$ cat config.mk
export PLATFORM = asap7
export DESIGN_NAME = updown_count_decoder
export DESIGN_NICKNAME = d
export VERILOG_FILES = /design/src/rtl/updown_count_decoder.sv
export SDC_FILE = /design/constraint.sdc
export NUM_CORES = 1
export LEC_CHECK = 0
export ABC_AREA = 1
export BUFFER_PORTS_ARGS = -buffer_cell BUFx2_ASAP7_75t_R
export CAP_MARGIN = 20
export CELL_PAD_IN_SITES_DETAIL_PLACEMENT = 0
export CELL_PAD_IN_SITES_GLOBAL_PLACEMENT = 2
export CORE_MARGIN = 1
export CORE_UTILIZATION = 37
export CORNER = TC
export CTS_CLUSTER_DIAMETER = 50
export DETAILED_ROUTE_END_ITERATION = 8
export PLACE_DENSITY = 0.91
export SETUP_SLACK_MARGIN = 50.0
export SYNTH_ARGS = -nofsm -noshare
export SYNTH_HDL_FRONTEND = slang
export SYNTH_SLANG_ARGS = --single-unit
$ cat constraint.sdc
# times in ps, capacitances in fF
create_clock -name clk -period 340 [get_ports clk]
set_input_delay 17 -clock clk [delete_from_list [all_inputs] [get_ports clk]]
set_output_delay 17 -clock clk [all_outputs]
set_load 5 [all_outputs]
$ cat src/rtl/updown_count_decoder.sv
// Monitor for an up/down counter: recovers direction from the sampled count bus and
// flags wraps, reversals, stalls and illegal steps, with a saturating error tally.
module updown_count_decoder #(
    parameter int WIDTH       = 8,
    parameter int STALL_LIMIT = 4
) (
    input  logic             clk,
    input  logic             rst,
    input  logic [WIDTH-1:0] count,
    output logic             dir,
    output logic             locked,
    output logic             wrap,
    output logic             dir_change,
    output logic             stall,
    output logic             step_err,
    output logic [7:0]       err_cnt
);

    typedef enum logic [1:0] {
        S_INIT = 2'd0,
        S_ACQ  = 2'd1,
        S_LOCK = 2'd2
    } state_e;

    localparam logic [WIDTH-1:0] ALL_ONES  = '1;
    localparam logic [WIDTH-1:0] ALL_ZERO  = '0;
    localparam logic [WIDTH-1:0] ONE       = {{(WIDTH-1){1'b0}}, 1'b1};
    localparam logic [7:0]       STALL_TOP = 8'(STALL_LIMIT - 1);

    state_e           state_q, state_d;
    logic [WIDTH-1:0] prev_q, prev_d;
    logic             dir_q, dir_d;
    logic             locked_q, locked_d;
    logic             wrap_q, wrap_d;
    logic             dir_change_q, dir_change_d;
    logic             stall_q, stall_d;
    logic             step_err_q, step_err_d;
    logic [7:0]       err_cnt_q, err_cnt_d;
    logic [7:0]       stall_cnt_q, stall_cnt_d;

    logic [WIDTH-1:0] delta;
    logic             step_up, step_dn, step_zero, step_match;

    // Modular difference classifies the step; wrap cases fall out naturally as +/-1.
    always_comb begin
        delta      = count - prev_q;
        step_up    = (delta == ONE);
        step_dn    = (delta == ALL_ONES);
        step_zero  = (delta == ALL_ZERO);
        step_match = (step_up && !dir_q) || (step_dn && dir_q);
    end

    always_comb begin
        state_d      = state_q;
        prev_d       = count;
        dir_d        = dir_q;
        wrap_d       = 1'b0;
        dir_change_d = 1'b0;
        stall_d      = 1'b0;
        step_err_d   = 1'b0;
        stall_cnt_d  = stall_cnt_q;
        err_cnt_d    = err_cnt_q;

        case (state_q)
            S_INIT: begin
                state_d     = S_ACQ;
                stall_cnt_d = '0;
            end
            S_ACQ: begin
                stall_cnt_d = '0;
                if (step_up) begin
                    dir_d   = 1'b0;
                    state_d = S_LOCK;
                end else if (step_dn) begin
                    dir_d   = 1'b1;
                    state_d = S_LOCK;
                end else if (!step_zero) begin
                    step_err_d = 1'b1;
                end
            end
            S_LOCK: begin
                if (step_up || step_dn) begin
                    stall_cnt_d = '0;
                    if (step_match) begin
                        wrap_d = step_up ? (prev_q == ALL_ONES) : (prev_q == ALL_ZERO);
                    end else begin
                        dir_d        = ~dir_q;
                        dir_change_d = 1'b1;
                    end
                end else if (step_zero) begin
                    if (stall_cnt_q == STALL_TOP) begin
                        stall_d     = 1'b1;
                        stall_cnt_d = '0;
                        state_d     = S_ACQ;
                    end else begin
                        stall_cnt_d = stall_cnt_q + 8'd1;
                    end
                end else begin
                    step_err_d  = 1'b1;
                    stall_cnt_d = '0;
                    state_d     = S_ACQ;
                end
            end
            default: begin
                state_d     = S_INIT;
                stall_cnt_d = '0;
            end
        endcase

        if (step_err_d && (err_cnt_q != 8'hFF))
            err_cnt_d = err_cnt_q + 8'd1;

        locked_d = (state_d == S_LOCK);
    end

    always_ff @(posedge clk or negedge rst) begin
        if (!rst) begin
            state_q      <= S_INIT;
            prev_q       <= '0;
            dir_q        <= 1'b0;
            locked_q     <= 1'b0;
            wrap_q       <= 1'b0;
            dir_change_q <= 1'b0;
            stall_q      <= 1'b0;
            step_err_q   <= 1'b0;
            err_cnt_q    <= '0;
            stall_cnt_q  <= '0;
        end else begin
            state_q      <= state_d;
            prev_q       <= prev_d;
            dir_q        <= dir_d;
            locked_q     <= locked_d;
            wrap_q       <= wrap_d;
            dir_change_q <= dir_change_d;
            stall_q      <= stall_d;
            step_err_q   <= step_err_d;
            err_cnt_q    <= err_cnt_d;
            stall_cnt_q  <= stall_cnt_d;
        end
    end

    assign dir        = dir_q;
    assign locked     = locked_q;
    assign wrap       = wrap_q;
    assign dir_change = dir_change_q;
    assign stall      = stall_q;
    assign step_err   = step_err_q;
    assign err_cnt    = err_cnt_q;

endmodule

==> results of run 1 <==
report_power, final:
part | switching [W] | leakage (nW) | internal [W] | total (W)
logic | 0.000123 | 31.7 | 0.0000935 | 0.000217
registers | 0.0000159 | 5.04 | 0.000103 | 0.000119
clock network | 0.0000407 | 0.964 | 0.0000383 | 0.0000789
total | 0.000180 | 37.7 | 0.000235 | 0.000415
worst min path at each step:
stage	start	end	slack, ps
2_1_floorplan	rst	dir	-4
3_3_place_gp	count[7]	prev_q[7]	25
3_5_place_dp	count[7]	prev_q[7]	25
4_1_cts	rst	err_cnt[1]	3
5_1_grt	count[3]	prev_q[3]	1
6_report	rst	err_cnt[7]	-2
cell families (layout without fill, tap and decap cells):
kind of cell | after synthesis | in the layout | share of synthesized area
and+or+nand+nor | 111 | 111 | 0.331
AOI/OAI and AO/OA | 50 | 50 | 0.157
buffers and inverters | 49 | 146 | 0.0762
DFF | 31 | 31 | 0.322
xor gates and xnor gates | 24 | 24 | 0.107
adders and majority gates | 1 | 1 | 0.00559
other | 1 | 31 | 0.00120
synthesized netlist by cell type (4+ instances only):
| cell | instances |
|---|---|
| AND2x2 | 6 |
| AND3x1 | 13 |
| AO21x1 | 4 |
| AOI21x1 | 14 |
| DFFASRHQNx1 | 31 |
| INVx1 | 36 |
| INVx2 | 5 |
| NAND2x1 | 26 |
| NAND2x2 | 8 |
| NAND3x1 | 13 |
| NOR2x1 | 27 |
| NOR2x2 | 6 |
| OAI21x1 | 28 |
| XNOR2x2 | 5 |
| XOR2x2 | 16 |
cell usage in the layout, fill, tap and decap left out, drive strengths merged:
master     count
XNOR2          8
AOI21         14
AOI22          1
AND4           3
NAND3         13
OR4            2
AND2           7
OA21           2
OR3            1
TIEHI         31
AND3          14
DFFASRHQN     31
AO21           4
BUF          103
INV           43
AND5           1
OR2            1
OAI21         28
OAI22          1
NAND2         34
NOR3           2
XOR2          16
FA             1
NOR2          33
per-layer routing:
metal	up-vias	routed length [um]	global-route usage
M4	12	40	0.0170
M5	0	10	0.0104
M1	1058	-	-
M6	0	0	0
M3	63	336	0.132
M2	1367	244	0.130
M7	-	0	0
final cells by class:
type | count | area (um2) | area share
multi-input combinational | 186 | 22.1 | 0.458
sequential | 31 | 11.8 | 0.243
timing repair buffer | 96 | 8.18 | 0.169
tap | 72 | 2.10 | 0.0435
inverter | 42 | 1.97 | 0.0407
tie | 31 | 1.36 | 0.0281
clock buffer | 7 | 0.744 | 0.0154
clock inverter | 1 | 0.0729 | 0.00151
stage by stage:
| step | std cells | setup WS (ps) | TNS (ps) | power [W] | hold WS (ps) |
|---|---|---|---|---|---|
| global placement | 434 | -34.1 | -591 | 0.000332 | 24.9 |
| CTS | 462 | -32.7 | -598 | 0.000417 | 3.40 |
| detailed placement | 434 | -36.5 | -639 | 0.000334 | 25.0 |
| finish | 466 | -30.1 | -519 | 0.000415 | -1.86 |
| floorplan | 297 | -35.3 | -477 | 0.000282 | -4.16 |
| global route | 466 | -46.5 | -928 | 0.000432 | 1.29 |
what timing repair did:
action | CTS | global route
gates resized for setup | 2 | 3
endpoints found under the setup margin | 23 | 23
setup buffers | 4 | 4
hold endpoints to repair | 39 | 0
hold buffers | 16 | 0
pin swaps | 24 | 20
==> impl_metrics.env, run 1 <==
export IMPL_outcome="complete, but fails checks"
export IMPL_violations="hold timing, setup timing"
export IMPL_ys_seq_area_frac=0.322
export IMPL_cp_top_family="simple AND/OR/NAND/NOR gates"
export IMPL_synth_ff_type="DFFASRHQNx1"
export IMPL_gr_total_overflow=0
export IMPL_grt_pass1_vias=2508
export IMPL_critPathLaunchType="flop"
export IMPL_worst_path_most_repeated_cell="NOR2x1"
export IMPL_final_min_clock_period_ps=370
export IMPL_ff2ff_path_depth=13
export IMPL_drtPass1Iterations=3
export IMPL_initial_core_util=0.380
export IMPL_critPathKind="flop to flop"
export IMPL_num_vias=2500
export IMPL_rows=36
export IMPL_ys_warn_count=1
export IMPL_cts_root_buf="BUFx2"
export IMPL_synth_area_leader_cell="DFFASRHQNx1"
export IMPL_min_period_over_period=1.09
export IMPL_maxCapViolations=0
export IMPL_required_ps=374
export IMPL_synthTopCellsByArea="DFFASRHQNx1 32%, OAI21x1 8.9%, XOR2x2 7.0%"
export IMPL_htree_levels=2
export IMPL_p_per_area_nw_per_um2=8580
export IMPL_timing_rr_start="prev_q[4]"
export IMPL_dp_hpwl_um=522
export IMPL_ys_seq_elements=31
export IMPL_slew_violations=0
export IMPL_gp_congestion=0.535
export IMPL_p_leak_nw=37.7
export IMPL_die_area_um2=142
export IMPL_tightest_slew_ps=144
export IMPL_die_w_um=11.9
export IMPL_cts_buffer_depth=2
export IMPL_rsz0062_at_grt="true"
export IMPL_async_flop_share=1.00
export IMPL_crit_chain="BUFx3 > NOR2x1 > AOI21x1 > BUFx3 > AOI21x1 > NOR2x1 > OAI21x1 > NOR3x2 > NAND2x2 > NAND2x2 > BUFx6f > NOR2x1 > AND3x1"
export IMPL_wl_um=632
export IMPL_numCtsBuffers=5
export IMPL_synth_cell_area_um2=36.5
export IMPL_holdWs_ps=-1.86
export IMPL_yosysTopAreaCellShare=0.322
export IMPL_syn_to_final_growth_pct=32.3
export IMPL_regToRegSetupSlack_ps=-30
export IMPL_drive_above_1_share=0.416
export IMPL_relSlewSlack=0.549
export IMPL_fillers=513
export IMPL_cp_end_kind="flop"
export IMPL_clkTransAtPathRegs_ps=33
export IMPL_crit_fanout=5
export IMPL_die_y_um=11.9
export IMPL_track_usage=0.0600
export IMPL_cp_arrival_ps=404
export IMPL_postPlaceCellArea_um2=45.3
export IMPL_insertion_delay_ps=53
export IMPL_io_buffers=23
export IMPL_design_area_um2=48.3
export IMPL_core_area_um2=96.1
export IMPL_grt_max_degree=32
export IMPL_fin_worst_skew_ps=5.51
export IMPL_ios=24
export IMPL_cp_slowest_cell="DFFASRHQNx1"
export IMPL_ys_types=36
export IMPL_n_antenna_cell=0
export IMPL_crit_path_start="prev_q[4]"
export IMPL_fin_util=0.503
export IMPL_worst_slack_ps=-30.1
export IMPL_nets=404
export IMPL_hp_class="input pin to async pin"
export IMPL_cp_num_buf_inv=3
export IMPL_cp_depth=13
export IMPL_viasPerCell=5.36
export IMPL_ant_nets=0
export IMPL_synth_cells=267
export IMPL_post_route_drc_count=0
export IMPL_cts_sinks=31
export IMPL_fmax_ghz=2.70
export IMPL_worstSetupEndpoint="stall_cnt_q[4]"
export IMPL_ir_worst_vdd_mv=3.72
export IMPL_slowest_delay_ps=86
export IMPL_grt_first_pass_wirelength_mm=1.10
export IMPL_drt_iter0_drc=45
export IMPL_avgSynthCellArea_um2=0.137
export IMPL_hold_viol=2
export IMPL_route_detailed_wl_per_inst_um=1.36
export IMPL_cts_tree="built"
export IMPL_finalSetupViolations=23
export IMPL_r2r_end="stall_cnt_q[4]"
No activity file was read; power rests on OpenSTA's default activity.
==> run 2: changes to the inputs <==
Settings changed: BUFFER_PORTS_ARGS -buffer_cell BUFx2_ASAP7_75t_R to -buffer_cell BUFx3_ASAP7_75t_R, CAP_MARGIN 20 to not set.
==> run 2 against run 1 <==
The run ends with setup timing unresolved. Maximum frequency fell by 0.32%. Core utilization rose by 0.94 points. Hold slack improved by 5.8 ps. Critical path type unchanged. Highest routed layer unchanged.
==> impl_metrics.env, run 2 (synthesis gave the netlist of run 1 again) <==
export IMPL_dp_hpwl_um=530
export IMPL_mostFrequentLayoutCell="BUFx3"
export IMPL_rsz0062_at_grt="true"
export IMPL_violations="setup timing"
export IMPL_min_period_over_period=1.09
export IMPL_grt_busiest_layer="M3"
export IMPL_initial_core_util=0.380
export IMPL_cts_sinks=31
export IMPL_min_from="count[0]"
export IMPL_nets=409
export IMPL_postPlaceCellArea_um2=45.2
export IMPL_dp_cells=430
export IMPL_cp_top_family="simple AND/OR/NAND/NOR gates"
export IMPL_design_area_um2=49.2
export IMPL_fin_worst_skew_ps=5.39
export IMPL_cts_tree="built"
export IMPL_critPathKind="flop to flop"
export IMPL_final_min_clock_period_ps=371
export IMPL_fin_util=0.512
export IMPL_num_vias=2567
export IMPL_cts_root_buf="BUFx2"
export IMPL_globalRoutem4Util=0.0190
export IMPL_ant_nets=0
export IMPL_grt_pass1_vias=2516
export IMPL_io_buffers=23
export IMPL_slew_violations=0
export IMPL_ff2ff_path_depth=14
export IMPL_gr_total_overflow=0
export IMPL_finalSetupViolations=23
export IMPL_insertion_delay_ps=52
export IMPL_tightest_slew_ps=141
export IMPL_drtPass1Iterations=3
export IMPL_cp_arrival_ps=404
export IMPL_cp_end_kind="flop"
export IMPL_regToRegSetupSlack_ps=-31
export IMPL_cp_slowest_cell="DFFASRHQNx1"
export IMPL_die_w_um=11.9
export IMPL_hold_end="prev_q[0]"
export IMPL_clkTransAtPathRegs_ps=32
export IMPL_numCtsBuffers=5
export IMPL_syn_to_final_growth_pct=34.7
export IMPL_gp_congestion=0.528
export IMPL_hold_viol=0
export IMPL_slowest_delay_ps=70
export IMPL_layout_common_cells="71 x BUFx3, 34 x INVx1, 31 x DFFASRHQNx1, 31 x TIEHIx1"
export IMPL_hp_class="input pin to flop"
export IMPL_ios=24
export IMPL_relSlewSlack=0.558
export IMPL_die_y_um=11.9
export IMPL_grt_use_m2=0.127
export IMPL_crit_fanout=7
export IMPL_p_leak_nw=38.9
export IMPL_grt_first_pass_wirelength_mm=1.10
export IMPL_maxCapViolations=0
export IMPL_wl_um=653
export IMPL_track_usage=0.0607
export IMPL_required_ps=373
export IMPL_drive_above_1_share=0.429
export IMPL_critPathLaunchType="flop"
export IMPL_fillers=530
export IMPL_timing_rr_start="prev_q[4]"
export IMPL_gr_usage_m3=0.136
export IMPL_crit_chain="BUFx6f > XNOR2x1 > NOR2x2 > AOI21x1 > INVx2 > OAI21x1 > NAND2x1 > BUFx3 > NAND3x1 > NOR2x1 > NOR2x1 > NAND2x2 > OAI21x1 > NAND2x1"
export IMPL_r2r_end="err_cnt[0]"
export IMPL_fmax_ghz=2.69
export IMPL_viasPerCell=5.45
export IMPL_route_detailed_wl_per_inst_um=1.39
export IMPL_grt_max_degree=32
export IMPL_htree_levels=2
export IMPL_instances_no_fill=471
export IMPL_worst_slack_ps=-31.3
export IMPL_finalSetupTns_ps=-535
export IMPL_cp_num_buf_inv=3
export IMPL_die_area_um2=142
export IMPL_holdPathStages=3
export IMPL_rows=36
export IMPL_cts_buffer_depth=2
export IMPL_core_area_um2=96.1
export IMPL_outcome="complete, but fails checks"
export IMPL_ir_worst_vdd_mv=4.20
export IMPL_pre_cts_slack_ps=-36.4
export IMPL_post_route_drc_count=0
export IMPL_p_per_area_nw_per_um2=8630
export IMPL_drt_iter0_drc=47
export IMPL_n_antenna_cell=0
-- run 2: worst reg2reg max path, delay by kind of cell, from the launching register on --
family | cells | stage delay, ps
flops | 1 | 70
simple gates | 7 | 135
xor+xnor | 1 | 32
compound gates | 3 | 52
buf+inv | 3 | 64
-- run 2: report_power, final --
| group | switching (W) | total, W | internal (W) | leakage, nW |
|---|---|---|---|---|
| Combinational | 0.000125 | 0.000228 | 0.000103 | 32.9 |
| Sequential | 0.0000155 | 0.000118 | 0.000103 | 5.04 |
| Clock | 0.0000400 | 0.0000783 | 0.0000382 | 0.964 |
| Total | 0.000181 | 0.000424 | 0.000244 | 38.9 |
-- run 2: metal layers --
layer  up-vias  part of all wire  wire [um]
M7           -                 0          0
M6           0                 0          0
M5           0             0.017         11
M4          12             0.075         49
M3          83              0.54        353
M2        1403              0.36        238
M1        1069                 -          -
-- run 2: stage by stage --
step | power [W] | hold WS, ps
floorplan | 0.000282 | -4.16
global placement | 0.000337 | 22.8
detailed placement | 0.000339 | 23.3
CTS | 0.000425 | 0.508
global route | 0.000442 | 0.580
finish | 0.000424 | 3.90
-- run 2: worst max path at each step --
stage / from / to / cells past startpoint
2_1_floorplan: prev_q[0] / err_cnt[4] / 14
3_3_place_gp: prev_q[4] / err_cnt[4] / 13
3_5_place_dp: prev_q[0] / err_cnt[2] / 13
4_1_cts: prev_q[0] / err_cnt[0] / 13
5_1_grt: prev_q[0] / err_cnt[0] / 13
6_report: prev_q[4] / err_cnt[0] / 14
-- run 2: layout make-up --
class                           instances  area (um2)  share of cell area
Timing Repair Buffer                  101        8.91               0.181
Clock inverter                          1      0.0729             0.00148
Sequential cell                        31        11.8               0.239
Clock buffer                            7       0.744              0.0151
Multi-Input combinational cell        186        22.3               0.453
Tie cell                               31        1.36              0.0276
Tap cell                               72        2.10              0.0427
Inverter                               42        1.97              0.0400
-- run 2: repair_timing --
| action | 4_1_cts | 5_1_grt |
|---|---|---|
| hold buffers | 23 | 0 |
| pin swaps | 22 | 20 |
| setup buffers | 6 | 4 |
| gates cloned | 0 | 0 |
| resized for setup | 4 | 2 |
| endpoints found under the setup margin | 23 | 23 |
| hold endpoints to repair | 39 | 0 |
==> run 3: changes to the inputs <==
Settings changed: RECOVER_POWER set to 100.
==> run 3 against run 2 <==
The flow still finishes with violations (setup timing). Final area fell by 0.65%. Critical path type unchanged. Final cell count did not move. Clock power barely moved. Via count rose by 0.19%.
==> impl_metrics.env, run 3 (synthesis gave the netlist of run 1 again) <==
export IMPL_track_usage=0.0607
export IMPL_multi_input_area_um2=22.3
export IMPL_p_per_area_nw_per_um2=8550
export IMPL_cts_sinks=31
export IMPL_maxCapViolations=0
export IMPL_numCtsBuffers=5
export IMPL_mostFrequentLayoutCell="BUFx3"
export IMPL_critPathKind="flop to flop"
export IMPL_seqCellArea_um2=11.8
export IMPL_required_ps=373
export IMPL_wl_m3_um=355
export IMPL_layout_common_cells="51 x BUFx3, 48 x BUFx2, 36 x INVx1, 31 x DFFASRHQNx1, 31 x TIEHIx1"
export IMPL_die_y_um=11.9
export IMPL_gp_congestion=0.528
export IMPL_fmax_ghz=2.69
export IMPL_clkTransAtPathRegs_ps=32
export IMPL_die_w_um=11.9
export IMPL_tightest_slew_ps=141
export IMPL_finalSetupTns_ps=-537
export IMPL_cp_arrival_ps=404
export IMPL_critPathLaunchType="flop"
export IMPL_wirelength_m2_um=240
export IMPL_violations="setup timing"
export IMPL_ant_nets=0
export IMPL_grt_max_degree=32
export IMPL_insertion_delay_ps=52
export IMPL_outcome="complete, but fails checks"
export IMPL_min_from="count[0]"
export IMPL_instances_no_fill=471
export IMPL_route_detailed_wl_per_inst_um=1.39
export IMPL_relSlewSlack=0.558
export IMPL_post_route_drc_count=0
export IMPL_cp_slowest_cell="DFFASRHQNx1"
export IMPL_worst_slack_ps=-31.5
export IMPL_ir_worst_vdd_mv=4.19
export IMPL_cts_buffer_depth=2
export IMPL_io_buffers=23
export IMPL_cp_end_kind="flop"
export IMPL_crit_chain="BUFx6f > XNOR2x1 > NOR2x2 > AOI21x1 > INVx2 > OAI21x1 > NAND2x1 > BUFx3 > NAND3x1 > NOR2x1 > NOR2x1 > NAND2x2 > OAI21x1 > NAND2x1"
export IMPL_design_area_um2=48.9
export IMPL_slowest_delay_ps=70
export IMPL_fin_worst_skew_ps=5.39
export IMPL_worstSetupEndpoint="err_cnt[0]"
export IMPL_cp_top_family="simple AND/OR/NAND/NOR gates"
export IMPL_cts_root_buf="BUFx2"
export IMPL_htree_levels=2
export IMPL_cp_num_buf_inv=3
export IMPL_drt_iter0_drc=47
export IMPL_slew_violations=0
export IMPL_wl_um=655
export IMPL_r2r_end="err_cnt[0]"
export IMPL_viasPerCell=5.46
export IMPL_syn_to_final_growth_pct=33.9
export IMPL_gr_total_overflow=0
export IMPL_hp_class="input pin to flop"
export IMPL_crit_path_start="prev_q[4]"
export IMPL_rsz0062_at_grt="true"
export IMPL_dp_hpwl_um=530
export IMPL_postPlaceCellArea_um2=45.2
export IMPL_top_layer="M5"
export IMPL_timing_rr_start="prev_q[4]"
export IMPL_p_leak_nw=37.9
export IMPL_route_m4_wl_um=48
export IMPL_dp_cells=430
export IMPL_hold_viol=0
export IMPL_initial_core_util=0.380
export IMPL_grt_pass1_vias=2516
export IMPL_drtPass1Iterations=3
export IMPL_nets=409
export IMPL_ff2ff_path_depth=14
export IMPL_min_period_over_period=1.09
export IMPL_cp_depth=14
export IMPL_drive_above_1_share=0.424
export IMPL_finalSetupViolations=23
export IMPL_grt_first_pass_wirelength_mm=1.10
export IMPL_die_area_um2=142
export IMPL_cts_tree="built"
export IMPL_n_antenna_cell=0
export IMPL_fillers=542
export IMPL_rows=36
export IMPL_regToRegSetupSlack_ps=-31
export IMPL_num_vias=2572
export IMPL_core_area_um2=96.1
export IMPL_final_min_clock_period_ps=371
export IMPL_crit_fanout=7
export IMPL_ios=24
==> run 3: cell types whose count changed in the layout (fill, tap and decap cells not counted) <==
cell / delta
BUFx2: +20
BUFx3: -20
INVx1: +2
INVx2: -2
==> run 3: how the worst min path moves through the flow <==
stage | cells past startpoint | slack, ps | end
after global placement | 1 | 23 | prev_q[7]
after global routing | 3 | 4 | prev_q[0]
final | 3 | 7 | prev_q[0]
after detailed placement | 1 | 23 | prev_q[7]
after CTS | 3 | 0.5 | prev_q[0]
after floorplan | 0 | -4 | dir
==> run 3: cell type report <==
class,count,share of cell area
Clock inverter,1,0.00149
Timing Repair Buffer,101,0.176
Tap cell,72,0.0429
Multi-Input combinational cell,186,0.456
Tie cell,31,0.0277
Inverter,42,0.0397
Clock buffer,7,0.0152
Sequential cell,31,0.240
==> run 3: repair_timing <==
| item | CTS | global route |
|---|---|---|
| setup buffers | 6 | 4 |
| hold endpoints to repair | 39 | 0 |
| hold buffers | 23 | 0 |
| setup endpoints to repair | 23 | 23 |
| resized for setup | 4 | 2 |
| pin swaps | 22 | 20 |
==> run 3: where the power goes <==
group	switching (W)	internal (W)
clock	0.0000400	0.0000382
sequential	0.0000148	0.000103
combinational	0.000125	0.0000975
total	0.000179	0.000239
==> run 3: through the flow <==
stage	worst slack [ps]	total power, W	hold WS (ps)	util
floorplan	-35.3	0.000282	-4.16	-
CTS	-35.4	0.000425	0.508	0.506
detailed placement	-36.4	0.000339	23.3	0.471
finish	-31.5	0.000418	7.02	0.509
global route	-48.9	0.000436	3.90	0.509
global placement	-32.5	0.000337	22.8	0.471
==> run 3: routing by layer <==
metal  vias up  global-route usage
M7           -                   0
M4          12              0.0190
M5           0             0.00983
M3          81               0.136
M2        1410               0.127
M1        1069                   -
M6           0                   0
==> run 3: worst min-delay path: stages <==
cell   delay (ps)
BUFx3          16
BUFx2          19
BUFx2          23
